[config.mk]
export PLATFORM = ihp-sg13g2
export DESIGN_NAME = fetch_stage
export DESIGN_NICKNAME = d
export VERILOG_FILES = /design/src/rtl/riscv_pkg.sv /design/src/rtl/fetch_watchdog.sv /design/src/rtl/fetch_stage.sv
export SDC_FILE = /design/constraint.sdc
export NUM_CORES = 1
export LEC_CHECK = 0
export ABC_AREA = 1
export BUFFER_PORTS_ARGS = -buffer_cell sg13g2_buf_2
export CAP_MARGIN = 20
export CORE_MARGIN = 30
export CORE_UTILIZATION = 47
export DETAILED_ROUTE_END_ITERATION = 8
export HOLD_SLACK_MARGIN = 0.02
export PLACE_DENSITY_LB_ADDON = 0.08
export SLEW_MARGIN = 40
export SYNTH_ARGS = -nofsm -noshare
export SYNTH_HDL_FRONTEND = slang
export SYNTH_SLANG_ARGS = --single-unit
[constraint.sdc]
create_clock -name clk -period 2.2 [get_ports clk]
set_clock_uncertainty 0.05 [all_clocks]
set_input_delay 0.33 -clock clk [delete_from_list [all_inputs] [get_ports clk]]
set_output_delay 0.33 -clock clk [all_outputs]
set_load 0.02 [all_outputs]
[src/rtl/riscv_pkg.sv]
// Shared definitions for the kick-up token ring pipeline.
// Fetch state encoding, EBREAK opcode and fault codes.
package riscv_pkg;

  typedef enum logic [2:0] {
    S_BOOT  = 3'd0,
    S_REQ   = 3'd1,
    S_ISSUE = 3'd2,
    S_WAIT  = 3'd3,
    S_HALT  = 3'd4
  } fetch_state_t;

  localparam logic [31:0] INSTR_EBREAK = 32'h0010_0073;

  localparam logic [1:0] FAULT_NONE     = 2'b00;
  localparam logic [1:0] FAULT_MISALIGN = 2'b01;
  localparam logic [1:0] FAULT_TIMEOUT  = 2'b10;
  localparam logic [1:0] FAULT_EBREAK   = 2'b11;

endpackage

[src/rtl/fetch_watchdog.sv]
// Imem wait-cycle counter for the fetch stage.
// o_expire flags the cycle whose increment would reach TIMEOUT.
module fetch_watchdog #(
  parameter int TIMEOUT = 16
) (
  input  logic clk,
  input  logic reset,
  input  logic i_clr,
  input  logic i_en,
  output logic o_expire
);

  localparam int W = $clog2(TIMEOUT + 1);

  logic [W-1:0] r_cnt;

  always_ff @(posedge clk or posedge reset) begin
    if (reset) begin
      r_cnt <= '0;
    end else if (i_clr) begin
      r_cnt <= '0;
    end else if (i_en) begin
      r_cnt <= r_cnt + W'(1);
    end
  end

  assign o_expire = i_en && (r_cnt == W'(TIMEOUT - 1));

endmodule

[src/rtl/fetch_stage.sv]
// Instruction fetch end of the kick-up token ring:
// next-PC select, imem req/ready handshake, IF_kick_up issue.
module fetch_stage
  import riscv_pkg::*;
#(
  parameter logic [31:0] RESET_PC     = 32'h0000_0000,
  parameter int          IMEM_TIMEOUT = 16
) (
  input  logic        clk,
  input  logic        reset,
  input  logic        WB_kick_up,
  input  logic        Branch_taken,
  input  logic [31:0] Branch_target,
  input  logic        imem_ready,
  input  logic [31:0] imem_rdata,
  output logic        imem_req,
  output logic [31:0] imem_addr,
  output logic        IF_kick_up,
  output logic [31:0] IF_pc,
  output logic [31:0] IF_instruction,
  output logic        IF_halted,
  output logic [1:0]  IF_fault
);

  fetch_state_t r_state, w_next;

  logic [31:0] r_pc, w_pc_next, w_npc;
  logic [31:0] r_if_pc, r_instr;
  logic [1:0]  r_fault, w_fault_next;
  logic        w_latch, w_expire;
  logic        w_wd_clr, w_wd_en;

  assign w_wd_clr = (r_state != S_REQ);
  assign w_wd_en  = (r_state == S_REQ) && !imem_ready;

  fetch_watchdog #(
    .TIMEOUT (IMEM_TIMEOUT)
  ) u_watchdog (
    .clk      (clk),
    .reset    (reset),
    .i_clr    (w_wd_clr),
    .i_en     (w_wd_en),
    .o_expire (w_expire)
  );

  always_comb begin
    w_next       = r_state;
    w_pc_next    = r_pc;
    w_fault_next = r_fault;
    w_latch      = 1'b0;
    w_npc        = Branch_taken ? Branch_target : r_pc + 32'd4;
    case (r_state)
      S_BOOT:  w_next = S_REQ;
      S_REQ: begin
        if (imem_ready) begin
          w_latch = 1'b1;
          w_next  = S_ISSUE;
        end else if (w_expire) begin
          w_next       = S_HALT;
          w_fault_next = FAULT_TIMEOUT;
        end
      end
      S_ISSUE: w_next = S_WAIT;
      S_WAIT: begin
        if (WB_kick_up) begin
          if (r_instr == INSTR_EBREAK) begin
            w_next       = S_HALT;
            w_fault_next = FAULT_EBREAK;
          end else if (w_npc[1:0] != 2'b00) begin
            w_next       = S_HALT;
            w_fault_next = FAULT_MISALIGN;
          end else begin
            w_pc_next = w_npc;
            w_next    = S_REQ;
          end
        end
      end
      S_HALT:  w_next = S_HALT;
      default: w_next = S_HALT;
    endcase
  end

  always_ff @(posedge clk or posedge reset) begin
    if (reset) begin
      r_state <= S_BOOT;
      r_pc    <= RESET_PC;
      r_if_pc <= '0;
      r_instr <= '0;
      r_fault <= FAULT_NONE;
    end else begin
      r_state <= w_next;
      r_pc    <= w_pc_next;
      r_fault <= w_fault_next;
      if (w_latch) begin
        r_if_pc <= r_pc;
        r_instr <= imem_rdata;
      end
    end
  end

  // Handshake outputs decode straight from state so reset drops them at once
  assign imem_req       = (r_state == S_REQ);
  assign imem_addr      = imem_req ? r_pc : 32'h0;
  assign IF_kick_up     = (r_state == S_ISSUE);
  assign IF_halted      = (r_state == S_HALT);
  assign IF_pc          = r_if_pc;
  assign IF_instruction = r_instr;
  assign IF_fault       = r_fault;

endmodule

======== Word-level counts from Yosys, hierarchy flattened ========
Cells that the tools add are included.
operators by class
  magnitude comparators ................... 0
  $add $sub $neg .......................... 2
  divide/modulo/power cells ............... 0
  shift-type cells ........................ 0
  multiply operators ...................... 0
  equality and inequality tests ........... 12
  bitwise gates (word level) .............. 2
  mux-type cells .......................... 18
  reduce and logical (&&, ||, !) cells .... 10
operator list
  kind                                                                     number
  32-bit 2-to-1 mux                                                        2
  32-bit by 3-bit adder with 32-bit output, second input constant          1
  32-bit by 21-bit == test with 1-bit output, second input constant        1
  3-bit 2-to-1 mux                                                         5
  3-bit one-hot mux with 4 select lines                                    1
  2-bit 2-to-1 mux                                                         5
  5-bit 2-to-1 mux                                                         2
  3-bit by 2-bit == test with 1-bit output, second input constant          2
  2-bit nonzero test                                                       3
  5-bit by 1-bit adder with 5-bit output, second input constant            1
  5-bit by 4-bit == test with 1-bit output, second input constant          1
  5-bit AND reduction                                                      1
  2-bit inequality test, second input constant                             2
  2-bit one-hot mux with 2 select lines                                    1
  4-bit AND reduction                                                      1
  3-bit by 1-bit == test with 1-bit output, second input constant          1
  3-bit == test, second input constant                                     1
  3-bit zero test                                                          1
  3-bit by 1-bit inequality test with 1-bit output, second input constant  1
  3-bit by 2-bit inequality test with 1-bit output, second input constant  1
  3-bit inequality test, second input constant                             1
  1-bit logical AND                                                        2
  1-bit 2-to-1 mux                                                         2
  2-bit by 1-bit inequality test with 1-bit output, second input constant  1
  other kinds (3)                                                          4
word-level totals
  memories ................................ 0
  bits in writable memories ............... 0
  bits in latches ......................... 0
  register bits ........................... 106
  bits in read-only memories .............. 0

======== Logic depth before layout (Yosys ltp) ========
Gate-level depths: netlist (run 1).
  depth in word-level cells ............... 7
  depth in mapped cells ................... 15

======== Cells and area by module ========
From an unflattened synthesis (run 1), not the netlist that was laid out.
unflattened totals
  cell total of the unflattened synthesis .. 528
  area total of the unflattened synthesis .. 9,064.3 um2
by module, submodules not included
  module          sequential area each (um2)  cells an instance  times used  area each (um2)
  fetch_stage     4,947.9                     500                1           8,643.3
  fetch_watchdog  244.9                       28                 1           420.9

======== Least setup slack after synthesis (run 1) ========
OpenSTA, ideal clock, no wires.
  path type ............................... register -> register
  from .................................... reg r_pc[3]
  to ...................................... reg r_pc[28]
  buffers on the path ..................... 0
  stages on the path, launching flop included .. 15
  clock period less this slack ............ 2.354 ns
  path slack .............................. -0.154 ns
  arrival ................................. 2.181 ns
  data required time ...................... 2.027 ns
  path through ............................ dfrbpq_1 nand3_1 nor3_2 nand4_1 nor3_2 nand4_1 nor3_2 nand4_1 nor3_2 nand4_1 nor3_2 nand2_2 xnor2_1 nor2_1 o21ai_1
on the way
  longest elaborated chain between the ends .. 2
RTL lines
  item                                      line               text
  start, declared                           fetch_stage.sv:27  logic [31:0] r_pc, w_pc_next, w_npc;
  start signal, assigned                    fetch_stage.sv:92  r_pc <= w_pc_next;
  32-bit by 3-bit adder with 32-bit output  fetch_stage.sv:51  w_npc = Branch_taken ? Branch_target : r_pc + 32'd4;
  32-bit 2-to-1 mux                         fetch_stage.sv:51
Every way passes these cells.
A chain may end at the register's enable or synchronous reset.

======== Worst setup path after layout (run 1) ========
  from .................................... reg r_pc[3]
  to ...................................... reg r_pc[26]
Same word-level chain as after synthesis.

==> summary.txt, run 1 <==
Run status
  – Status: finished with violations
  – Failing checks: max-fanout violations

Yosys
  – Largest cells by area after synthesis: dfrbpq_1, o21ai_1, mux2_1, nand2_1, nor2_1
  – Synthesis-stage register bit count: 106
  – Sequential fraction of the synthesis area: 57.75%
  – Mapped Nets: 595
  – Syn Inst Count: 526
  – Post-Syn Area per Cell: 17.10 um^2
  – Post-synthesis cell type count: 25
  – Area leader, netlist: dfrbpq_1
  – Synth top cells by count: dfrbpq_1, o21ai_1, nand2_1
  – Main flop type after synthesis: dfrbpq_1
  – Top-area cell type share of the netlist area: 57.75%
  – Synth warnings: 1
  – Synthesized area: 8992 um^2
  – Dominant cell by count in the synthesized netlist: dfrbpq_1

Setup path
  – Crit path arrival time: 2.37 ns
  – CP max-delay cell: dfrbpq_2
  – Worst Path Buf+Inv: 3
  – Worst setup path class: flop to flop
  – Max FO, Critical Path: 6
  – Critical Path Max Stage Delay: 0.19 ns
  – Most frequent CP cell: nor3_2
  – Cell family with most CP delay: simple AND/OR/NAND/NOR gates
  – Critical Path Sink Type: flop
  – Startpoint types: flop
  – Req. time, crit path: 2.37 ns
  – Crit-path cells: nand3_1 > nor3_2 > nand4_1 > nor3_2 > nand4_1 > nor3_2 > nand4_1 > nor3_2 > nand4_1 > buf_2 > nor3_2 > buf_1 > buf_1 > nor3_1 > a21oi_1 > o21ai_1

Run
  – MaxCap Viol Count: 0

Route
  – ANT nets after route: 0
  – WL per Instance: 28.55 um
  – Metal4 WL: 132 um
  – DRT Pass-1 Iters: 4
  – Detailed Route Iter0 Violations: 198
  – WL Metal3: 10240 um
  – Routed wire length: 22150 um
  – # DRC: 0
  – Vias post-DR: 4329
  – Drt via density: 5.579
  – Metal2 WL: 11790 um

CTS
  – TritonCTS Buffers: 17
  – Clock Path Buffers: 2
  – Clock transition at path regs: 0.04 ns
  – Hold buffer count at CTS: 0
  – H-tree depth: 4
  – CTS root buf: buf_4
  – Clock Sinks: 106
  – Skew-Pair Late Insertion Delay: 0.34 ns
  – CTS tree: done

Timing
  – Max-slew violation count: 0
  – Fin Hold WS: 0.1085 ns
  – Fin crit period: 2.194 ns
  – Fmax: 455.9 MHz
  – Setup_tns: 0 ns
  – Final period util: 99.71%
  – Final setup violation count: 0
  – Worst slew pin tran: 0.2803 ns
  – Slew headroom: 88.82%
  – Final Hold Fails: 0
  – RSZ-0062 raised after global routing: yes
  – Max-fanout violation count: 1

GRT
  – First-pass GRT wire length: 32270 um
  – GR Util All Layers: 7.369%
  – Total grt overflow: 0
  – Vias in the first global route: 4585
  – Maximum number of pins on one net before global-route repair: 17
  – Initial antenna violation count: 0

Placed design
  – Placer Congestion: 0.5986
  – Buffers on Ports: 169
  – Placed wire-length estimate: 18120 um

Floorplanning
  – Die H: 198.3 um
  – Core box area: 18750 um^2
  – Initial Utilization: 47.97%
  – Top Ports: 170
  – Die X: 198.3 um
  – Site Rows: 36
  – Die footprint: 39330 um^2
  – Tapcell Cnt: 0

Power
  – Pint: 3.261 mW
  – Sw Ratio: 16.13%
  – Leakage Power: 518.2 nW
  – Clock power frac: 27.9%
  – Logic gate share of total power: 5.6%
  – Worst VDD drop: 0.004859 V
  – PD cells: 341.5 nW/um^2
  – Power after layout: 3.889 mW
  – Seq pwr share: 66.5%
  – Switch Pwr: 0.6273 mW

Cells and area
  – Fillers: 1047
  – Antenna diodes: 0
  – Share of post-route cells with drive strength above 1: 26.16%
  – Nets@finish: 832
  – Area Growth Syn to Fin: 26.63%

Min path
  – Min-Delay Path Class: input port to flop
==> through the flow <==
step                      cells  util (%)  area (um^2)  worst slack (ns)
after floorplan             526         -         8996           -0.1432
after global placement      734     57.66        10810           0.02242
after detailed placement    734     57.66        10810          -0.02091
after CTS                   769     60.39        11320         -0.007193
after global routing        776     60.74        11390           -0.2066
final                       776     60.74        11390          0.006334
==> tightest hold or removal path: stages <==
cell and delay [ns]:
buf_2 0.06, nand2_1 0.03, a22oi_1 0.05
==> final timing paths <==
kind                            slack, ns                       endpoint            startpoint  cells after the start
worst max-delay path                0.006           r_pc[26]$_DFFE_PP0P_   r_pc[3]$_DFFE_PP0P_                     16
min in group asynchronous            0.20  IF_instruction[1]$_DFFE_PP0P_                 reset                      2
max in group asynchronous            1.35           r_pc[30]$_DFFE_PP0P_                 reset                      4
worst min register to register       0.24           IF_pc[0]$_DFFE_PP0P_  IF_pc[0]$_DFFE_PP0P_                      2
worst max register to register      0.006           r_pc[26]$_DFFE_PP0P_   r_pc[3]$_DFFE_PP0P_                     16
worst min-delay path                 0.11           r_pc[11]$_DFFE_PP0P_     Branch_target[11]                      3
==> area by class of cell <==
cell class              count  area, um^2  share of cell area [%]
flip-flops and latches    106        5196                   45.63
multi-input cells         336        3297                   28.95
repair buffers            244        2083                   18.29
clock buffers              26       457.2                   4.015
inverters                  58       321.1                   2.820
clock inverters             6       32.66                  0.2868
==> cells in the final DEF, fill, tap and decap left out, drive strengths merged, types with 10 or more instances in the layout <==
cell type	instances
nand2	73
inv	64
a22oi	11
a21oi	22
nor2	57
buf	270
o21ai	75
nand3	11
mux2	30
dfrbpq	106
nor3	10
a21o	10
==> power groups by stage <==
stage          Sequential (mW)  Clock (mW)  Combinational [mW]
2_1_floorplan             2.65           0              0.0645
3_3_place_gp              2.61           0               0.218
3_5_place_dp              2.61           0               0.220
4_1_cts                   2.59        1.11               0.221
5_1_grt                   2.59        1.18               0.237
6_report                  2.59        1.09               0.216
==> state kept, by name, indices dropped and copies added, names as in the netlist <==
signal / cells
u_watchdog.r_cnt: 5
IF_pc: 32
IF_fault: 2
IF_instruction: 32
r_pc: 32
r_state: 3
==> logic make-up after synthesis <==
kind of cell / count (synthesis) / share of synthesized area (%)
simple gates: 178 / 16.32
compound gates: 119 / 12.69
flops: 106 / 57.75
buf+inv: 84 / 5.731
mux: 30 / 6.054
xor+xnor: 9 / 1.453
==> timing repair <==
action | 4_1_cts | 5_1_grt
gates resized for setup | 0 | 4
setup buffers | 3 | 7
endpoints found under the setup margin | 3 | 8
pin swaps | 3 | 6
==> per-layer routing <==
metal / vias up / share of wire [%] / track usage [%]
Metal4: 0 / 0.60 / 0
Metal5: - / 0 / 0
Metal1: 2325 / - / -
Metal2: 1974 / 53 / 17.93
Metal3: 30 / 46 / 12.12
Note: power is estimated with default switching activity, not from simulation.
==> run 2, diff against run 1 <==
Settings changed: PLACE_DENSITY set to 0.78, PLACE_DENSITY_LB_ADDON 0.08 to unset.
==> run 2 against run 1 <==
The run ends with max-fanout violations, negative setup slack unresolved. Core utilization fell by 0.097 points. Total power rose by 0.26%. Count of clock-buffer cells in the layout did not move. Sequential share of layout area rose by 0.073 points. Register-to-register slack got worse by 0.02 ns. Die area did not move. Cell count fell by 0.39%. Combinational power rose by 2%. Fmax fell by 0.69%. Clock power barely moved. Non-clock buffer count fell by 3. Worst hold slack got worse by 0.0023 ns.
==> summary.txt, run 2 (synthesis gave the netlist of run 1 again) <==
Run status
  – Status: finished with violations
  – Failing checks: max-fanout violations, negative setup slack

GRT
  – Metal4 Use GR: 0%
  – Vias in the first global route: 4654
  – Total grt overflow: 0
  – Maximum number of pins on one net before global-route repair: 17
  – First-pass GRT wire length: 33440 um
  – GRT Metal3 Usage: 13.49%
  – GRT Metal2 Usage: 17.33%
  – GR Util All Layers: 7.625%
  – Gr busiest metal: Metal2
  – Initial antenna violation count: 0

Timing
  – Max-fanout violation count: 1
  – Final setup violation count: 2
  – Slew headroom: 90.34%
  – Setup WS post-layout: -0.008830 ns
  – RSZ-0062 raised after global routing: yes
  – Final period util: 100.4%
  – Max-slew violation count: 0
  – Fin crit period: 2.209 ns
  – Worst slew pin tran: 0.2423 ns
  – Final Hold Fails: 0
  – Fmax: 452.7 MHz
  – Setup_tns: -0.009564 ns

Power
  – Leakage Power: 533.5 nW
  – Worst VDD drop: 0.003789 V
  – PD cells: 342.9 nW/um^2

CTS
  – Hold buffer count at CTS: 0
  – TritonCTS Buffers: 17
  – CTS root buf: buf_4
  – Clock transition at path regs: 0.04 ns
  – CTS tree: done
  – Clock Path Buffers: 2
  – H-tree depth: 4
  – Skew-Pair Late Insertion Delay: 0.35 ns
  – Clock Sinks: 106

Floorplanning
  – Initial Utilization: 47.97%
  – Die footprint: 39330 um^2
  – Tapcell Cnt: 0
  – Die X: 198.3 um
  – Site Rows: 36
  – Core box area: 18750 um^2
  – Die H: 198.3 um
  – Top Ports: 170

Cells and area
  – Area of the multi-input gates: 3297 um^2
  – Most frequent cells in the layout: buf_2, dfrbpq_1, buf_1, o21ai_1, nand2_1
  – Nets@finish: 829
  – Register area: 5196 um^2
  – Share of post-route cells with drive strength above 1: 26.52%
  – Fillers: 981
  – Area Growth Syn to Fin: 26.43%
  – Antenna diodes: 0
  – Post-Layout Cell Count: 773
  – Commonest non-fill, non-tap cell in the layout: buf_2

Setup path
  – Most frequent CP cell: nor3_2
  – Cell family with most CP delay: simple AND/OR/NAND/NOR gates
  – Crit-path cells: nand3_1 > nor3_2 > nand4_1 > nor3_2 > nand4_1 > nor3_2 > nand4_1 > nor3_2 > nand4_1 > buf_2 > nor3_2 > nand2_2 > xnor2_1 > nor2_1 > o21ai_1
  – Max FO, Critical Path: 6
  – CP max-delay cell: dfrbpq_1
  – Req. time, crit path: 2.37 ns
  – Startpoint types: flop
  – Crit path arrival time: 2.38 ns
  – Worst Path Buf+Inv: 1
  – Critical Path Max Stage Delay: 0.19 ns
  – Worst setup path class: flop to flop
  – Critical Path Sink Type: flop

Route
  – # DRC: 0
  – Metal4 WL: 196 um
  – Metal2 WL: 11430 um
  – ANT nets after route: 0
  – Vias post-DR: 4460
  – WL Metal3: 11330 um
  – DRT Pass-1 Iters: 6
  – Drt via density: 5.770
  – Detailed Route Iter0 Violations: 263
  – WL per Instance: 29.70 um
  – Routed wire length: 22960 um

Min path
  – Min-Delay Path Class: input port to flop

Placed design
  – Post-placement cell count: 735
  – Buffers on Ports: 169
  – Placed wire-length estimate: 18850 um
  – Placer Congestion: 0.6328

Run
  – MaxCap Viol Count: 0
==> run 2: metal layers <==
metal,up-vias,share of wire (%)
Metal5,-,0
Metal4,0,0.85
Metal3,56,49
Metal2,2090,50
Metal1,2314,-
==> run 2: worst paths after layout <==
| check | start | end | slack (ns) | cells after the start |
|---|---|---|---|---|
| worst min register to register | IF_pc[19]$_DFFE_PP0P_ | IF_pc[19]$_DFFE_PP0P_ | 0.24 | 2 |
| max in group asynchronous | reset | r_pc[0]$_DFFE_PP0P_ | 1.29 | 5 |
| min in group asynchronous | reset | IF_pc[23]$_DFFE_PP0P_ | 0.24 | 2 |
| worst max-delay path | r_pc[4]$_DFFE_PP0P_ | r_pc[28]$_DFFE_PP0P_ | -0.009 | 15 |
| worst min-delay path | Branch_target[11] | r_pc[11]$_DFFE_PP0P_ | 0.11 | 3 |
| worst max register to register | r_pc[4]$_DFFE_PP0P_ | r_pc[28]$_DFFE_PP0P_ | -0.009 | 15 |
==> run 2: area by class of cell <==
| class | count | area share [%] |
|---|---|---|
| Multi-Input combinational cell | 336 | 29.00 |
| Clock inverter | 6 | 0.2873 |
| Clock buffer | 26 | 4.022 |
| Inverter | 58 | 2.825 |
| Timing Repair Buffer | 241 | 18.16 |
| Sequential cell | 106 | 45.71 |
==> run 2: where the power goes <==
part	total, mW	switching, mW	internal [mW]
clock	1.09	0.485	0.604
combinational	0.221	0.127	0.0941
sequential	2.59	0.0248	2.56
==> run 2: metrics by stage <==
step	power [mW]	cell area, um^2	hold slack (ns)	util (%)	setup WS, ns
floorplan	2.710	8996	0.2267	-	-0.1432
global placement	2.829	10820	0.2280	57.71	0.04935
detailed placement	2.835	10820	0.2312	57.71	0.008430
CTS	3.923	11320	0.08927	60.37	0.01333
global route	4.003	11370	0.08301	60.65	-0.2192
finish	3.899	11370	0.1063	60.65	-0.008830
==> run 2: timing repair <==
action                                  CTS  global route
endpoints found under the setup margin    2            13
setup buffers                             1             5
resized for setup                         0             4
pin swaps                                 2             5
==> run 2: worst min-delay path: stages <==
cell and delay (ns):
buf_2 0.06, nand2_1 0.04, a22oi_1 0.05
==> run 3, diff against run 2 <==
--- a/config.mk
+++ b/config.mk
@@ -6,5 +6,4 @@
 export NUM_CORES = 1
 export LEC_CHECK = 0
-export ABC_AREA = 1
 export BUFFER_PORTS_ARGS = -buffer_cell sg13g2_buf_2
 export CAP_MARGIN = 20
==> constraint.sdc (replaced) <==
create_clock -name clk -period 2.2 [get_ports clk]
set_clock_uncertainty 0.05 [all_clocks]
set_input_delay 0.22 -clock clk [delete_from_list [all_inputs] [get_ports clk]]
set_output_delay 0.22 -clock clk [all_outputs]
set_load 0.02 [all_outputs]
==> run 3 against run 2 <==
Global-route usage grew 0.074 points. Register-to-register slack improved by 0.49 ns. Total power increased by 13%. First-iteration DRC count shrank 2.7%. Highest routed layer unchanged. Area after synthesis rose by 4.2%. The run ends with max-fanout violations unresolved. Sequential share of layout area down 1.8 points. Worst hold slack worse by 0.043 ns. Critical path depth decreased by 8. Synthesized cell count is 0.57% lower. Count of clock-buffer cells in the layout decreased by 9.
==> summary.txt, run 3 <==
Yosys
  – Sequential fraction of the synthesis area: 55.45%
  – Main flop type after synthesis: dfrbpq_1
  – Synthesized area: 9366 um^2
  – Syn Inst Count: 523
  – Mapped Nets: 592
  – Synth top cells by count: dfrbpq_1, o21ai_1, mux2_1
  – Synth warnings: 1
  – Post-Syn Area per Cell: 17.91 um^2
  – Top-area cell type share of the netlist area: 55.45%
  – Dominant cell by count in the synthesized netlist: dfrbpq_1
  – Synthesis-stage register bit count: 106
  – Largest cells by area after synthesis: dfrbpq_1, mux2_1, o21ai_1, nand2_1, nor2_1
  – Post-synthesis cell type count: 27
  – Area leader, netlist: dfrbpq_1

Setup path
  – CP max-delay cell: dfrbpq_1
  – Critical Path Sink Type: output pin
  – Req. time, crit path: 1.93 ns
  – Crit-path cells: nor2b_1 > nand2_1 > inv_1 > buf_1 > buf_1 > and2_1 > buf_2
  – Most frequent CP cell: buf_1
  – Worst setup path class: flop to output pin
  – Worst R2R Setup Slack: 0.48 ns
  – Critical Path Max Stage Delay: 0.23 ns
  – Max FO, Critical Path: 8
  – Crit path arrival time: 1.52 ns
  – Worst r2r dst: r_pc[17]$_DFFE_PP0P_
  – Startpoint types: flop
  – R2r worst-path depth: 8
  – Worst reg2reg path startpoint: IF_instruction[16]$_DFFE_PP0P_

Run
  – MaxCap Viol Count: 0

Route
  – WL Metal3: 11400 um
  – DRT Pass-1 Iters: 4
  – Routed wire length: 23560 um
  – # DRC: 0
  – Vias post-DR: 4535
  – WL per Instance: 31.75 um
  – Max layer used: Metal4
  – Metal2 WL: 11640 um
  – Metal4 WL: 515 um
  – Detailed Route Iter0 Violations: 256
  – ANT nets after route: 0
  – Drt via density: 6.112

Timing
  – Final Hold Fails: 0
  – Fmax: 557.4 MHz
  – Max-fanout violation count: 1
  – Final setup violation count: 0
  – RSZ-0062 raised after global routing: no
  – Worst slew pin tran: 0.3481 ns
  – Slew headroom: 86.12%
  – Max-slew violation count: 0
  – Final period util: 81.54%
  – Setup_tns: 0 ns
  – Fin crit period: 1.794 ns

Run status
  – Failing checks: max-fanout violations
  – Status: finished with violations

Floorplanning
  – Top Ports: 170
  – Site Rows: 37
  – Die H: 201.2 um
  – Tapcell Cnt: 0
  – Die footprint: 40470 um^2
  – Core box area: 19670 um^2
  – Die X: 201.2 um
  – Initial Utilization: 47.62%

GRT
  – Maximum number of pins on one net before global-route repair: 17
  – Vias in the first global route: 4665
  – First-pass GRT wire length: 34320 um
  – Total grt overflow: 0
  – Initial antenna violation count: 0
  – GR Util All Layers: 7.700%

CTS
  – TritonCTS Buffers: 17
  – Clock Sinks: 106
  – CTS tree: done
  – Count of cells resized by post-cts repair: 0
  – Postcts setup bufs: 0
  – Clock transition at path regs: 0.03 ns
  – CTS root buf: buf_8
  – Clock Path Buffers: 2
  – Hold buffer count at CTS: 0
  – H-tree depth: 4
  – Skew-Pair Late Insertion Delay: 0.30 ns

Cells and area
  – Antenna diodes: 0
  – Nets@finish: 807
  – Fillers: 1018
  – Register area: 5193 um^2
  – Most frequent cells in the layout: buf_2, dfrbpq_1, o21ai_1, buf_1, mux2_1
  – Share of post-route cells with drive strength above 1: 26.28%
  – Area of the multi-input gates: 3701 um^2
  – Commonest non-fill, non-tap cell in the layout: buf_2
  – Finished Core Util: 60.15%
  – Area Growth Syn to Fin: 26.33%

Power
  – PD cells: 371.9 nW/um^2
  – Worst VDD drop: 0.002361 V
  – Leakage Power: 572.6 nW

Min path
  – Worst hold start: imem_rdata[28]
  – Hold EP: IF_instruction[28]$_DFFE_PP0P_
  – Worst hold path depth: 2
  – Min-Delay Path Class: input port to flop

Placed design
  – Placer Congestion: 0.6036
  – Buffers on Ports: 169
  – Placed wire-length estimate: 19370 um
==> run 3: cell types whose count changed after synthesis, sizes merged, moves of 15 or more <==
cell,previous run,this run
and2,0,19
inv,58,28
mux2,30,48
nand2,73,39
nand2b,3,18
nor2,57,37
o21ai,75,57
==> run 3: metal layers <==
metal,GRT usage (%),up-vias
Metal5,0,-
Metal4,0.08908,0
Metal3,13.02,100
Metal2,18.24,2104
Metal1,-,2331
==> run 3: cell type report <==
type | instances | area share (%)
sequential | 106 | 43.89
clock buffer | 17 | 6.333
inverter | 28 | 1.303
multi-input combinational | 353 | 31.28
clock inverter | 6 | 0.2760
timing repair buffer | 232 | 16.91
==> run 3: cells by family after synthesis <==
kind of cell | after synthesis | share of synthesized area [%]
buffers and inverters | 64 | 5.037
multiplexers | 48 | 9.299
AO/OA/AOI/OAI | 116 | 12.04
XOR/XNOR | 4 | 0.6200
AND/OR/NAND/NOR | 185 | 17.55
flip-flops | 106 | 55.45
==> run 3: critical path: cells and delay by family (launching register included) <==
family / cells / cell delay, ns
buf+inv: 4 / 0.62
flops: 1 / 0.23
simple gates: 3 / 0.38
==> run 3: power by group <==
group / total [mW] / switching [mW] / internal [mW]
Clock: 1.65 / 0.554 / 1.10
Sequential: 2.61 / 0.0178 / 2.59
Combinational: 0.141 / 0.0806 / 0.0608
Total: 4.40 / 0.652 / 3.75
==> run 3: metrics by stage <==
stage	cell area, um^2	instances	hold slack (ns)	setup WS [ns]	total power, mW
floorplan	9368	523	0.2111	0.7944	2.701
global placement	11050	719	0.2219	0.4857	2.768
detailed placement	11050	719	0.2281	0.4408	2.772
CTS	11830	742	0.04050	0.3678	4.422
global route	11830	742	0.03747	0.2230	4.499
finish	11830	742	0.06352	0.4061	4.401
==> run 3: worst max-delay path by stage <==
stage,startpoint,endpoint,slack [ns],cells after the start
6_report,r_state[0]$_DFFE_PP0P_,imem_addr[18],0.41,7
5_1_grt,r_state[0]$_DFFE_PP0P_,imem_addr[18],0.22,7
4_1_cts,r_state[0]$_DFFE_PP0P_,imem_addr[18],0.37,7
3_5_place_dp,IF_instruction[21]$_DFFE_PP0P_,r_pc[23]$_DFFE_PP0P_,0.44,8
3_3_place_gp,IF_instruction[16]$_DFFE_PP0P_,r_pc[17]$_DFFE_PP0P_,0.49,8
2_1_floorplan,reset,IF_fault[0]$_DFFE_PP0P_,0.79,1
